===== config.mk =====
export PLATFORM = asap7
export DESIGN_NAME = fifo_wr_arbiter_flat
export DESIGN_NICKNAME = d
export VERILOG_FILES = /design/src/rtl/fifo_wr_arbiter_pkg.sv /design/src/rtl/fifo_wr_arbiter_if.sv /design/src/rtl/fifo_wr_arbiter_picker.sv /design/src/rtl/fifo_wr_arbiter.sv /design/src/flat_wrapper.sv
export SDC_FILE = /design/constraint.sdc
export NUM_CORES = 1
export LEC_CHECK = 0
export ABC_AREA = 1
export BUFFER_PORTS_ARGS = -buffer_cell BUFx2_ASAP7_75t_R
export CAP_MARGIN = 20
export CORE_ASPECT_RATIO = 2
export CORE_UTILIZATION = 35
export CORNER = TC
export DETAILED_ROUTE_END_ITERATION = 12
export PLACE_DENSITY_LB_ADDON = 0.25
export SKIP_CTS_REPAIR_TIMING = 1
export SYNTH_ARGS = -nofsm -noshare
export SYNTH_HDL_FRONTEND = slang
export SYNTH_SLANG_ARGS = --single-unit

===== constraint.sdc =====
# times in ps, capacitances in fF
create_clock -name wclk -period 490 [get_ports wclk]
set_input_delay 49 -clock wclk [delete_from_list [all_inputs] [get_ports wclk]]
set_output_delay 49 -clock wclk [all_outputs]
set_load 1 [all_outputs]

===== src/rtl/fifo_wr_arbiter_pkg.sv =====
// Shared types and the round-robin scan used by the FIFO write-port arbiter.
// Requester vectors are zero-extended to MAX_REQ so one function serves every NUM_REQ.
package fifo_ctrl_pkg;

   localparam int BURST_W   = 4;
   localparam int MAX_REQ   = 8;
   localparam int MAX_IDX_W = 3;

   typedef enum logic {IDLE, GRANT} arb_state_t;

   typedef struct packed {
      logic                 found;
      logic [MAX_IDX_W-1:0] idx;
   } pick_t;

   // Scan from farthest to nearest so the first requester after 'last' overwrites the rest.
   function automatic pick_t rr_pick(input logic [MAX_REQ-1:0]   req,
                                     input logic [MAX_IDX_W-1:0] last,
                                     input int                   num_req);
      pick_t p;
      int    k;
      p = '0;
      for (int i = MAX_REQ; i >= 1; i--) begin
         if (i <= num_req) begin
            k = (int'(last) + i) % num_req;
            if (req[k[MAX_IDX_W-1:0]]) begin
               p.found = 1'b1;
               p.idx   = k[MAX_IDX_W-1:0];
            end
         end
      end
      return p;
   endfunction

endpackage


===== src/rtl/fifo_wr_arbiter_if.sv =====
// Requester and FIFO-write bundle of the arbiter; master is the arbiter side.
interface fifo_wr_arbiter_if #(
   parameter int NUM_REQ    = 4,
   parameter int DATA_LINES = 8
);
   localparam int IDX_W = $clog2(NUM_REQ);

   logic [NUM_REQ-1:0]            req;
   logic [NUM_REQ*DATA_LINES-1:0] req_data;
   logic [NUM_REQ-1:0]            ack;
   logic                          wfull;
   logic                          half_full;
   logic                          winc;
   logic [DATA_LINES-1:0]         wdata;
   logic [IDX_W-1:0]              owner;
   logic                          busy;

   modport master (input req, req_data, wfull, half_full,
                   output ack, winc, wdata, owner, busy);
   modport slave  (output req, req_data, wfull, half_full,
                   input ack, winc, wdata, owner, busy);
endinterface


===== src/rtl/fifo_wr_arbiter_picker.sv =====
// Combinational round-robin priority encoder: first set request after i_last, wrapping.
module rr_picker
   import fifo_ctrl_pkg::*;
#(
   parameter int NUM_REQ = 4,
   parameter int IDX_W   = $clog2(NUM_REQ)
) (
   input  logic [NUM_REQ-1:0] i_req,
   input  logic [IDX_W-1:0]   i_last,
   output logic               o_found,
   output logic [IDX_W-1:0]   o_idx
);

   logic [MAX_REQ-1:0] w_req_ext;
   pick_t              w_pick;

   always_comb begin
      w_req_ext              = '0;
      w_req_ext[NUM_REQ-1:0] = i_req;
   end

   assign w_pick  = rr_pick(w_req_ext, MAX_IDX_W'(i_last), NUM_REQ);
   assign o_found = w_pick.found;
   assign o_idx   = w_pick.idx[IDX_W-1:0];

   if (IDX_W < MAX_IDX_W) begin : g_narrow
      logic w_unused;
      assign w_unused = ^w_pick.idx[MAX_IDX_W-1:IDX_W];
   end

endmodule


===== src/rtl/fifo_wr_arbiter.sv =====
// Round-robin owner of the FIFO write port: bursts of up to MAX_BURST words, 1 word
// while half_full; first write one cycle after req; stalls in place on wfull.
module fifo_wr_arbiter
   import fifo_ctrl_pkg::*;
#(
   parameter int NUM_REQ    = 4,
   parameter int DATA_LINES = 8,
   parameter int MAX_BURST  = 4
) (
   input  logic               wclk,
   input  logic               wrst,
   fifo_wr_arbiter_if.master  bus
);

   localparam int IDX_W = $clog2(NUM_REQ);

   arb_state_t           r_state, w_state_nxt;
   logic [IDX_W-1:0]     r_owner, w_owner_nxt;
   logic [IDX_W-1:0]     r_last, w_last_nxt;
   logic [BURST_W-1:0]   r_burst_cnt, w_burst_nxt;
   logic [IDX_W-1:0]     w_pick_last, w_pick_idx;
   logic                 w_pick_found;
   logic [BURST_W-1:0]   w_cnt_inc, w_limit;
   logic                 w_xfer, w_burst_end;
   logic                 w_winc, w_busy;
   logic [NUM_REQ-1:0]   w_ack;
   logic [DATA_LINES-1:0] w_wdata;

   // In GRANT the current owner becomes lowest priority, so one picker covers both paths.
   assign w_pick_last = (r_state == GRANT) ? r_owner : r_last;

   rr_picker #(.NUM_REQ(NUM_REQ)) u_picker (
      .i_req   (bus.req),
      .i_last  (w_pick_last),
      .o_found (w_pick_found),
      .o_idx   (w_pick_idx)
   );

   assign w_xfer      = (r_state == GRANT) && bus.req[r_owner] && !bus.wfull;
   assign w_limit     = bus.half_full ? BURST_W'(1) : BURST_W'(MAX_BURST);
   assign w_cnt_inc   = r_burst_cnt + BURST_W'(1);
   assign w_burst_end = w_xfer && (w_cnt_inc >= w_limit);

   always_ff @(posedge wclk) begin
      if (wrst) begin
         r_state     <= IDLE;
         r_owner     <= '0;
         r_last      <= IDX_W'(NUM_REQ - 1);
         r_burst_cnt <= '0;
      end else begin
         r_state     <= w_state_nxt;
         r_owner     <= w_owner_nxt;
         r_last      <= w_last_nxt;
         r_burst_cnt <= w_burst_nxt;
      end
   end

   always_comb begin
      w_state_nxt = r_state;
      w_owner_nxt = r_owner;
      w_last_nxt  = r_last;
      w_burst_nxt = r_burst_cnt;
      case (r_state)
         IDLE: begin
            if (w_pick_found) begin
               w_state_nxt = GRANT;
               w_owner_nxt = w_pick_idx;
               w_burst_nxt = '0;
            end
         end
         GRANT: begin
            // A withdrawn request ends the burst just like reaching the limit.
            if (w_burst_end || !bus.req[r_owner]) begin
               w_last_nxt  = r_owner;
               w_burst_nxt = '0;
               if (w_pick_found) w_owner_nxt = w_pick_idx;
               else              w_state_nxt = IDLE;
            end else if (w_xfer) begin
               w_burst_nxt = w_cnt_inc;
            end
         end
         default: w_state_nxt = IDLE;
      endcase
   end

   always_comb begin
      w_winc  = 1'b0;
      w_ack   = '0;
      w_wdata = '0;
      w_busy  = 1'b0;
      if (r_state == GRANT) begin
         w_busy  = 1'b1;
         w_wdata = bus.req_data[r_owner*DATA_LINES +: DATA_LINES];
         if (w_xfer && !wrst) begin
            w_winc         = 1'b1;
            w_ack[r_owner] = 1'b1;
         end
      end
   end

   assign bus.winc  = w_winc;
   assign bus.ack   = w_ack;
   assign bus.wdata = w_wdata;
   assign bus.owner = r_owner;
   assign bus.busy  = w_busy;

endmodule

===== src/flat_wrapper.sv =====
// flat-port wrapper written by rule: the top's interface ports become plain ports
module fifo_wr_arbiter_flat import fifo_ctrl_pkg::*;
#(
   parameter int NUM_REQ    = 4,
   parameter int DATA_LINES = 8,
   parameter int MAX_BURST  = 4
)
  (wclk, wrst, bus_req, bus_req_data, bus_wfull, bus_half_full, bus_ack, bus_winc, bus_wdata, bus_owner, bus_busy);
  fifo_wr_arbiter_if #(.NUM_REQ(NUM_REQ), .DATA_LINES(DATA_LINES)) bus_i ();
  input  logic wclk;
  input  logic wrst;
  input wire logic [$bits(bus_i.req)-1:0] bus_req;
  input wire logic [$bits(bus_i.req_data)-1:0] bus_req_data;
  input wire logic [$bits(bus_i.wfull)-1:0] bus_wfull;
  input wire logic [$bits(bus_i.half_full)-1:0] bus_half_full;
  output wire logic [$bits(bus_i.ack)-1:0] bus_ack;
  output wire logic [$bits(bus_i.winc)-1:0] bus_winc;
  output wire logic [$bits(bus_i.wdata)-1:0] bus_wdata;
  output wire logic [$bits(bus_i.owner)-1:0] bus_owner;
  output wire logic [$bits(bus_i.busy)-1:0] bus_busy;
  assign bus_i.req = bus_req;
  assign bus_i.req_data = bus_req_data;
  assign bus_i.wfull = bus_wfull;
  assign bus_i.half_full = bus_half_full;
  assign bus_ack = bus_i.ack;
  assign bus_winc = bus_i.winc;
  assign bus_wdata = bus_i.wdata;
  assign bus_owner = bus_i.owner;
  assign bus_busy = bus_i.busy;
  fifo_wr_arbiter #(.NUM_REQ(NUM_REQ), .DATA_LINES(DATA_LINES), .MAX_BURST(MAX_BURST)) u_core (.wclk(wclk), .wrst(wrst), .bus(bus_i));
endmodule

# Word-level counts from Yosys, hierarchy flattened
# Index checks and enable logic that the tools add are counted.
# word_totals
reg_bits,9
elab_cells,74
# classes
add_sub_neg,5
order_cmp,7
n_eq_ne,3
shift,1
n_mux,34
bitwise,5
reduce_logical,15
# op_table
cell,n
$mux 4,9
$shiftx 32x6->8,1
$lt 3x4->1 const B,4
$bmux 1 s3,4
$mux 1,11
$mux 8,1
$pmux 4 s2,1
$reduce_or 2->1,4
$mux 2,3
$logic_and 1x1->1,5
$add 2x1->2 const B,2
$add 2x2->2 const B,2
$add 4x1->4 const B,1
$and 1x1->1 const A,4
$ge 4x4->1,1
$ne 2x2->1 const B,2
$pmux 2 s2,1
$reduce_and 2->1,2
$logic_not 1->1,3
$lt 2x3->1 const B,1
$mux 3,1
$ne 3x3->1 const B,1
$bmux 1 s2,1
$demux 1 s2,1
4 further kinds,4

# Longest topological paths before layout
# Gate-level depths: netlist of run 1.
# logic_depth
depth_word,13
ltp_mapped,10

# Cells and area by module
# From an unflattened synthesis of run 1, not the netlist that was laid out.
# unflattened
hier_cells,151
hier_area_um2,17.394
# modules_own_cells
mod,n_inst,cells_each,area_per_inst_um2,seq_area_each_um2
fifo_wr_arbiter,1,110,13.472,2.624
rr_picker,1,41,3.922,0.000

# Least setup slack after synthesis of run 1
# No wires, ideal clock.
# synth_timing
path_kind,register to register
from,register u_core.r_state
to,"register u_core.r_owner[1], in the netlist u_core.bus.owner[1]"
setup_time_ps,20.8
arrival_ps,241.0
slack_ps,228.1
path_stages_with_launch,10
period_less_slack_ps,261.9
path_cell_list,DFFHQNx1 BUFx6f NAND2x2 NAND2x2 XNOR2x2 NOR2x1 NOR2x2 NAND2x1 OAI21x1 AOI21x1
# synth_between
elab_chain_len,13
elab_cells_between_ends,34
classes_between,4 x add/sub; 1 x eq/ne; 16 x mux; 5 x bitwise; 8 x reduce/logical
# synth_rtl
element,line,rtl
start: declaration,fifo_wr_arbiter.sv:17,"arb_state_t r_state, w_state_nxt;"
start signal: assignment,fifo_wr_arbiter.sv:51,r_state <= w_state_nxt;
$mux 2,fifo_wr_arbiter.sv:30,assign w_pick_last = (r_state == GRANT) ? r_owner : r_last;
$add 2x1->2,fifo_wr_arbiter_pkg.sv:25,k = (int'(last) + i) % num_req;
$reduce_or 2->1 (no source line),-,
$and 1x1->1 (no source line),-,
$bmux 1 s3,fifo_wr_arbiter_pkg.sv:26,if (req[k[MAX_IDX_W-1:0]]) begin
$mux 1 (not written as such),fifo_wr_arbiter_pkg.sv:26,
$mux 4 (4 in series),fifo_wr_arbiter_pkg.sv:26,
$mux 2,"fifo_wr_arbiter.sv:65, fifo_wr_arbiter.sv:76",
$mux 2,fifo_wr_arbiter.sv:73,if (w_burst_end || !bus.req[r_owner]) begin
$pmux 2 s2,fifo_wr_arbiter.sv:63,case (r_state)
end signal: assignment,fifo_wr_arbiter.sv:52,r_owner <= w_owner_nxt;
end: declaration,fifo_wr_arbiter.sv:18,"logic [IDX_W-1:0] r_owner, w_owner_nxt;"
# Parallel ways exist; a longest one is shown, timed or not. The select of a mux whose other input is x is not followed.
# A chain may end at the register's enable or synchronous reset.

# Worst setup path after layout of run 1
# layout_timing
from,"register u_core.r_owner[1], in the netlist u_core.bus.owner[1]"
to,output bus_ack[3]
# layout_between
elab_chain_len,7
elab_cells_between_ends,12
classes_between,2 x order compare; 6 x mux; 4 x reduce/logical
# layout_rtl
element,line,rtl
"parallel branches: the longest is 5 deep, another holds $lt 2x3->1",-,
$mux 4 (*),fifo_wr_arbiter.sv:94,if (w_xfer && !wrst) begin
$mux 4 (*),fifo_wr_arbiter.sv:91,if (r_state == GRANT) begin
end: declaration,flat_wrapper.sv:16,output wire logic [$bits(bus_i.ack)-1:0] bus_ack;
# Mark *: on every way between the ends. The select of a mux whose other input is x is not followed.

==> flow_summary.toml, run 1 <==
[synth]
yosysUniqueCellTypes = 25
synthTopCellsByArea = "DFFHQNx1 (15%), AO22x1 (12%), OAI21x1 (12%)"
async_flop_share = 0
syn_avg_cell_area_um2 = 0.109
synth_flop_cell = "DFFHQNx1"
ys_warn_count = 1
yosysSeqAreaShare = 0.149
ys_top_cells_by_count = "INVx1 (26), NOR2x1 (22), OAI21x1 (18), AO22x1 (16)"
synthMostInstantiatedCell = "INVx1"
syn_nets = 202
synth-seq-cells = 9
syn_inst = 162
syn-cell-area_um2 = 17.6
synth_top_area_cell = "DFFHQNx1"
yosysTopAreaCellShare = 0.149

[worst_setup_path]
worstSetupStartpoint = "u_core.bus.owner[1]"
crit_required_ps = 441
startpoint_type = "flop"
crit_fanout = 11
end_kind = "output port"
worst-setup-path-type = "reg -> out"
r2r_cells = 9
worst_r2r_startpoint = "u_core.r_state"
crit_arrival_ps = 314

[clocking]
clk_latency_ps = 39
ctsLongestPathBuffers = 2
cts-root-buf = "BUFx2"
clkTransAtPathRegs_ps = 18
htreeDepth = 1
clock-sinks = 9
cts_tree = "built"
cts_buffers = 3

[finish]
fillCellCount = 295
nets = 255
antenna_cells = 0
multi_input_area_um2 = 12.9
fin_area_um2 = 23.3
ff_latch_area_um2 = 2.62
layout-drive-gt1-share = 0.397
finish.utilization = 0.482
area_growth_pct = 32.3

[detailed_routing]
m4_length_um = 25
num_vias = 1518
drc_errors = 0
detail_route.iter0.violations = 13
routed_wl_um = 419
wirelength_m2_um = 121
wl_m3_um = 236
vias_per_cell = 5.31
wl_per_cell_um = 1.47
ant_nets = 0
drt_first_pass_iters = 2

[grt]
grt_max_degree = 14
grt_util_m4 = 0.0147
grt_pass1_wl_um = 699
m2_usage = 0.106
use_m3 = 0.145
top_usage_layer = "M3"
grt_usage = 0.0633
grt-ovfl-total = 0
grt_pass1_vias = 1554

[placement]
dp_hpwl_um = 374
portBuffers = 55
place_congestion = 0.485
placed_area_um2 = 23.0

[floorplan]
die-area_um2 = 84.3
die_h_um = 12.0
rows = 36
core_um2 = 48.3
die_x_um = 7.01
initial_core_util = 0.364
ios = 56

[timing]
fmax_mhz = 2750
finalClockSkew_ps = 2.48
fin_crit_sh = 0.742
fin_tns_setup_ps = 0
hold_viol_final = 0
slew_violations = 0
setup_viol_count_final = 0
holdWs_ps = 24.0
slew_headroom = 0.607
worstMarginPinSlew_ps = 126
rsz0062_at_grt = "no"
min_period_ps = 363

[run]
cap_viol_max_count = 0

[worst_hold_path]
min_path_cells = 2
hp-start = "wrst"
worstHoldPathType = "in -> reg"

[pwr]
power.leakage_uw = 0.0171
ir_worst_vdd_uv = 3450
p_per_area_mw_per_mm2 = 9400

[run_status]
status = "finished, final reports clean"
## worst paths after layout
check	end	slack (ps)
max reg2reg	u_core.bus.owner[1]	140
min	u_core.r_state	24
min reg2reg	u_core.r_burst_cnt[3]	64
max	bus_ack[3]	127
## layout by cell type (no fill, tap or decap)
master    instances
DFFHQNx1          9
AND4x1            1
NOR2x1           22
AND2x2            3
BUFx2            59
NOR2x2            2
INVx1            26
AOI22x1           2
OA21x2           11
INVx6             1
XOR2x2            1
OAI22x1           1
AO21x1            1
AND3x1            8
NAND3x1           1
NAND2x2           5
AO22x1           16
XNOR2x2           2
AOI21x1          12
OAI21x1          18
NAND2x1          12
INVx2             1
## final cells by class
class,count,share of cell area
Sequential cell,9,0.113
Inverter,28,0.0564
Clock buffer,4,0.0125
Timing Repair Buffer,55,0.172
Multi-Input combinational cell,118,0.556
Tap cell,72,0.0902
## report_power, final
part | internal (µW) | leakage (µW) | switching, µW | total, µW
combinational | 68.1 | 0.0148 | 93.2 | 161
sequential | 30.8 | 0.00201 | 10.9 | 41.6
clock | 8.25 | 0.000273 | 7.84 | 16.1
## through the flow
step,instances,power (µW),setup WS [ps]
floorplan,162,182,228
global placement,282,205,139
detailed placement,282,205,134
CTS,286,221,125
global route,286,230,109
finish,286,219,127
## metal layers
| metal | part of all wire | vias up |
|---|---|---|
| M2 | 0.29 | 769 |
| M6 | 0 | 0 |
| M5 | 0.084 | 0 |
| M1 | - | 645 |
| M7 | 0 | - |
| M3 | 0.56 | 69 |
| M4 | 0.060 | 35 |
## worst max-delay path, stage by stage (launching register included)
cell and delay [ps]:
DFFHQNx1 85, NOR2x1 56, NAND2x1 27, OAI21x1 19, OAI21x1 25, NOR2x2 21
AND3x1 19, BUFx2 20
## state kept, by name, summed over array words and instances, names as in the netlist
register,flops
u_core.bus.owner,2
u_core.r_burst_cnt,4
u_core.r_last,2
u_core.r_state,1
## logic make-up (layout without fill, tap and decap cells)
kind of cell / after synthesis / after routing / synth area share
xor gates and xnor gates: 3 / 3 / 0.0273
buffers and inverters: 35 / 87 / 0.115
AOI/OAI and AO/OA: 61 / 61 / 0.412
and+or+nand+nor: 54 / 54 / 0.297
DFF: 9 / 9 / 0.149
No activity file was read; power rests on OpenSTA's default activity.
==> inputs of run 2 (changes only) <==
==> constraint.sdc (replaced) <==
# times in ps, capacitances in fF
create_clock -name wclk -period 380 [get_ports wclk]
set_input_delay 38 -clock wclk [delete_from_list [all_inputs] [get_ports wclk]]
set_output_delay 38 -clock wclk [all_outputs]
set_load 1 [all_outputs]
==> run 2 against run 1 <==
Clock power up 28%. Largest cell class unchanged. Wire length up 3.1%. Combinational power up 33%. Cell area up 1.5%. Critical path type unchanged. Highest routed layer unchanged. Sequential power up 26%. Die area unchanged.
==> flow_summary.toml, run 2 (same netlist as run 1, synthesis figures left out) <==
[detailed_routing]
num_vias = 1563
drc_errors = 0
wl_m3_um = 240
drt_first_pass_iters = 2
detail_route.iter0.violations = 15
vias_per_cell = 5.39
routed_wl_um = 432
wl_per_cell_um = 1.49
wirelength_m2_um = 128
ant_nets = 0
m4_length_um = 30

[pwr]
power.leakage_uw = 0.0176
ir_worst_vdd_uv = 3410
p_per_area_mw_per_mm2 = 12100

[timing]
slew_headroom = 0.695
worstMarginPinSlew_ps = 97.5
rsz0062_at_grt = "no"
min_period_ps = 319
slew_violations = 0
fmax_mhz = 3140
fin_tns_setup_ps = 0
hold_viol_final = 0
setup_viol_count_final = 0
finalClockSkew_ps = 2.11
holdWs_ps = 14.0
fin_crit_sh = 0.839

[floorplan]
die-area_um2 = 84.3
die_x_um = 7.01
ios = 56
initial_core_util = 0.364
die_h_um = 12.0
rows = 36
core_um2 = 48.3

[clocking]
cts-root-buf = "BUFx2"
ctsLongestPathBuffers = 2
cts_buffers = 3
clock-sinks = 9
htreeDepth = 1
cts_tree = "built"
clkTransAtPathRegs_ps = 18
clk_latency_ps = 39

[placement]
place_congestion = 0.490
dp_hpwl_um = 388
portBuffers = 55

[finish]
fillCellCount = 290
antenna_cells = 0
regMostFlops = "u_core.r_burst_cnt"
largest_reg_flops = 4
nets = 259
final_common_cell = "BUFx2"
layout_common_cells = "BUFx2 (59), INVx1 (26), NOR2x1 (22)"
multi_input_area_um2 = 12.9
layout-drive-gt1-share = 0.408
area_growth_pct = 34.3
ff_latch_area_um2 = 2.62

[grt]
grt-ovfl-total = 0
grt_pass1_vias = 1558
grt_max_degree = 13
grt_usage = 0.0649
grt_pass1_wl_um = 713

[worst_setup_path]
worst-setup-path-type = "reg -> out"
end_kind = "output port"
r2r_cells = 9
startpoint_type = "flop"
crit_arrival_ps = 281
crit_required_ps = 342
crit_fanout = 5

[worst_hold_path]
worstHoldPathType = "in -> reg"
min_path_cells = 2

[run_status]
status = "finished, final reports clean"

[run]
cap_viol_max_count = 0
==> run 2: cell type report <==
cell class	instances	area share
multi-input cells	118	0.548
inverters	28	0.0555
flip-flops and latches	9	0.111
repair buffers	59	0.184
well taps	72	0.0888
clock buffers	4	0.0123
==> run 2: worst paths after layout <==
kind / start / endpoint / slack, ps
setup reg to reg: u_core.r_state / u_core.bus.owner[1] / 100
setup / recovery: u_core.bus.owner[0] / bus_ack[3] / 61
hold reg to reg: u_core.r_burst_cnt[3] / u_core.r_burst_cnt[3] / 66
hold / removal: wrst / u_core.r_state / 14
==> run 2: per-stage QoR <==
step | total power, µW | area (µm²) | setup slack (ps) | std cells | utilization
after floorplan | 235 | 17.6 | 118 | 162 | -
after global placement | 269 | 23.3 | 95.0 | 286 | 0.483
after detailed placement | 269 | 23.3 | 94.6 | 286 | 0.483
after CTS | 289 | 23.6 | 59.4 | 290 | 0.489
after global routing | 301 | 23.6 | 49.5 | 290 | 0.489
final | 287 | 23.6 | 61.2 | 290 | 0.489
==> run 2: worst max-delay path: stages (launching register included) <==
cell and delay (ps):
DFFHQNx1 83, INVx6 20, NOR2x1 16, NAND2x1 19
OAI21x1 17, OAI21x1 25, NOR2x2 21, AND3x1 19
BUFx2 20
==> run 2: metal layers <==
metal  part of all wire  vias up  GRT usage
M7                    0        -          0
M2                 0.30      803      0.108
M3                 0.56       73      0.151
M5                0.076        0     0.0360
M1                    -      653          -
M6                    0        0          0
M4                0.069       34     0.0157
==> run 2: power breakdown <==
group | total, µW | switching [µW] | internal [µW]
Sequential | 52.5 | 12.9 | 39.6
Clock | 20.6 | 9.93 | 10.6
Combinational | 214 | 123 | 90.9
==> inputs of run 3 (changes only) <==
==> constraint.sdc (replaced) <==
# times in ps, capacitances in fF
create_clock -name wclk -period 320 [get_ports wclk]
set_input_delay 32 -clock wclk [delete_from_list [all_inputs] [get_ports wclk]]
set_output_delay 32 -clock wclk [all_outputs]
set_load 1 [all_outputs]
==> run 3 against run 2 <==
Global-route usage about the same. Combinational power up 21%. Critical path depth unchanged. Wire length increased by 1.4%. Power is 21% higher. Non-clock buffer count grew 3. Die area stayed put.
==> flow_summary.toml, run 3 (same netlist as run 1, synthesis figures left out) <==
[worst_setup_path]
crit_fanout = 5
worstReg2RegEnd = "u_core.bus.owner[1]"
worst_r2r_startpoint = "u_core.bus.owner[0]"
r2r_cells = 9
slowest_delay_ps = 80
cpMostUsedCell = "OAI21x1"
startpoint_type = "flop"
crit_arrival_ps = 276
crit_required_ps = 288
worst-setup-path-type = "reg -> out"
end_kind = "output port"
slowest_stage = "DFFHQNx2"
cp_top_family = "flip-flops"
path_buf_inv = 2
cp_cell_sequence = "INVx6, NOR2x1, NAND2x1, OAI21x1, OAI21x1, NOR2x2, AND3x1, BUFx2"
r2r_slack_ps = 34

[grt]
grt_usage = 0.0652
grt-ovfl-total = 0
grt_max_degree = 13
grt_pass1_vias = 1657
grt_pass1_wl_um = 719

[detailed_routing]
vias_per_cell = 5.27
drt_first_pass_iters = 2
routed_wl_um = 438
wl_m3_um = 238
wl_per_cell_um = 1.49
wirelength_m2_um = 135
m4_length_um = 22
num_vias = 1543
ant_nets = 0
detail_route.iter0.violations = 13
drc_errors = 0

[timing]
setup_viol_count_final = 0
fin_crit_sh = 0.962
hold_viol_final = 0
fmax_mhz = 3250
finalClockSkew_ps = 2.51
slew_headroom = 0.680
rsz0062_at_grt = "no"
min_period_ps = 308
holdWs_ps = 6.63
slew_violations = 0
worstMarginPinSlew_ps = 102

[clocking]
ctsLongestPathBuffers = 2
clkTransAtPathRegs_ps = 18
cts_tree = "built"
cts-root-buf = "BUFx2"
cts_buffers = 3
htreeDepth = 1
clock-sinks = 9
clk_latency_ps = 39

[floorplan]
rows = 36
die_h_um = 12.0
ios = 56
die-area_um2 = 84.3
initial_core_util = 0.364
die_x_um = 7.01
core_um2 = 48.3

[finish]
fillCellCount = 308
layout-drive-gt1-share = 0.425
largest_reg_flops = 4
antenna_cells = 0
nets = 262
finish.utilization = 0.495
layout_common_cells = "BUFx2 (59), INVx1 (26), NOR2x1 (22)"
regMostFlops = "u_core.r_burst_cnt"
final_common_cell = "BUFx2"
multi_input_area_um2 = 12.9
area_growth_pct = 36.0
ff_latch_area_um2 = 2.65

[placement]
place_congestion = 0.506
portBuffers = 55
dp_hpwl_um = 386

[pwr]
power.leakage_uw = 0.0181
ir_worst_vdd_uv = 4020
sw_frac_of_total = 0.502
power_uw = 347
seq_power_share = 0.184
p_per_area_mw_per_mm2 = 14500
clkPwrFrac = 0.071
p_int_uw = 173
pwr-share-comb = 0.745
power.switching_uw = 174

[worst_hold_path]
hold_end = "u_core.r_state"
worstHoldPathType = "in -> reg"
min_path_cells = 2
hp-start = "wrst"

[run]
cap_viol_max_count = 0

[run_status]
status = "finished, final reports clean"
[run 3: cell types whose count changed in the layout (fill, tap and decap cells not counted), sizes merged]
| cell | change |
|---|---|
| BUF | +3 |
[run 3: per-stage QoR]
stage               TNS, ps  setup WS [ps]  area, µm²  instances
global route              0          0.331       23.9        293
floorplan                 0           58.1       17.6        162
CTS                   -5.53          -1.72       23.7        291
detailed placement        0           30.6       23.4        287
global placement          0           29.7       23.4        287
finish                    0           12.2       23.9        293
[run 3: power groups by stage]
stage          Clock [µW]  Sequential (µW)  Combinational, µW
5_1_grt              26.5             64.5                273
3_3_place_gp            0             65.0                256
4_1_cts              25.2             63.5                256
3_5_place_dp            0             64.7                255
2_1_floorplan           0             54.1                225
6_report             24.6             63.7                258
[run 3: routing by layer]
| metal | share of wire | GRT usage |
|---|---|---|
| M7 | 0 | 0 |
| M6 | 0 | 0 |
| M5 | 0.094 | 0.0422 |
| M4 | 0.050 | 0.0123 |
| M3 | 0.54 | 0.148 |
| M2 | 0.31 | 0.111 |
[run 3: layout make-up]
class / count / share of cell area
clock buffers: 4 / 0.0122
inverters: 28 / 0.0548
multi-input cells: 118 / 0.541
flip-flops and latches: 9 / 0.111
well taps: 72 / 0.0878
repair buffers: 62 / 0.193
[run 3: worst reg2reg max path, stage by stage, from the launching register on]
cell	delay, ps
DFFHQNx2	77
BUFx3	28
NAND2x1	13
NAND2x2	27
XNOR2x2	50
NOR2x1	19
NOR2x2	20
NAND2x1	16
OAI21x1	12
AOI21x1	13
[run 3: how the worst max path moves through the flow]
stage                     slack (ps)                start  cells after the start                   to
after CTS                         -2  u_core.bus.owner[0]                      8           bus_ack[0]
after detailed placement          31  u_core.bus.owner[0]                      8  u_core.bus.owner[1]
final                             12  u_core.bus.owner[0]                      8           bus_ack[2]
after global placement            30  u_core.bus.owner[0]                      8  u_core.bus.owner[1]
after global routing             0.3  u_core.bus.owner[0]                      8           bus_ack[3]
after floorplan                   58       u_core.r_state                      9  u_core.bus.owner[1]
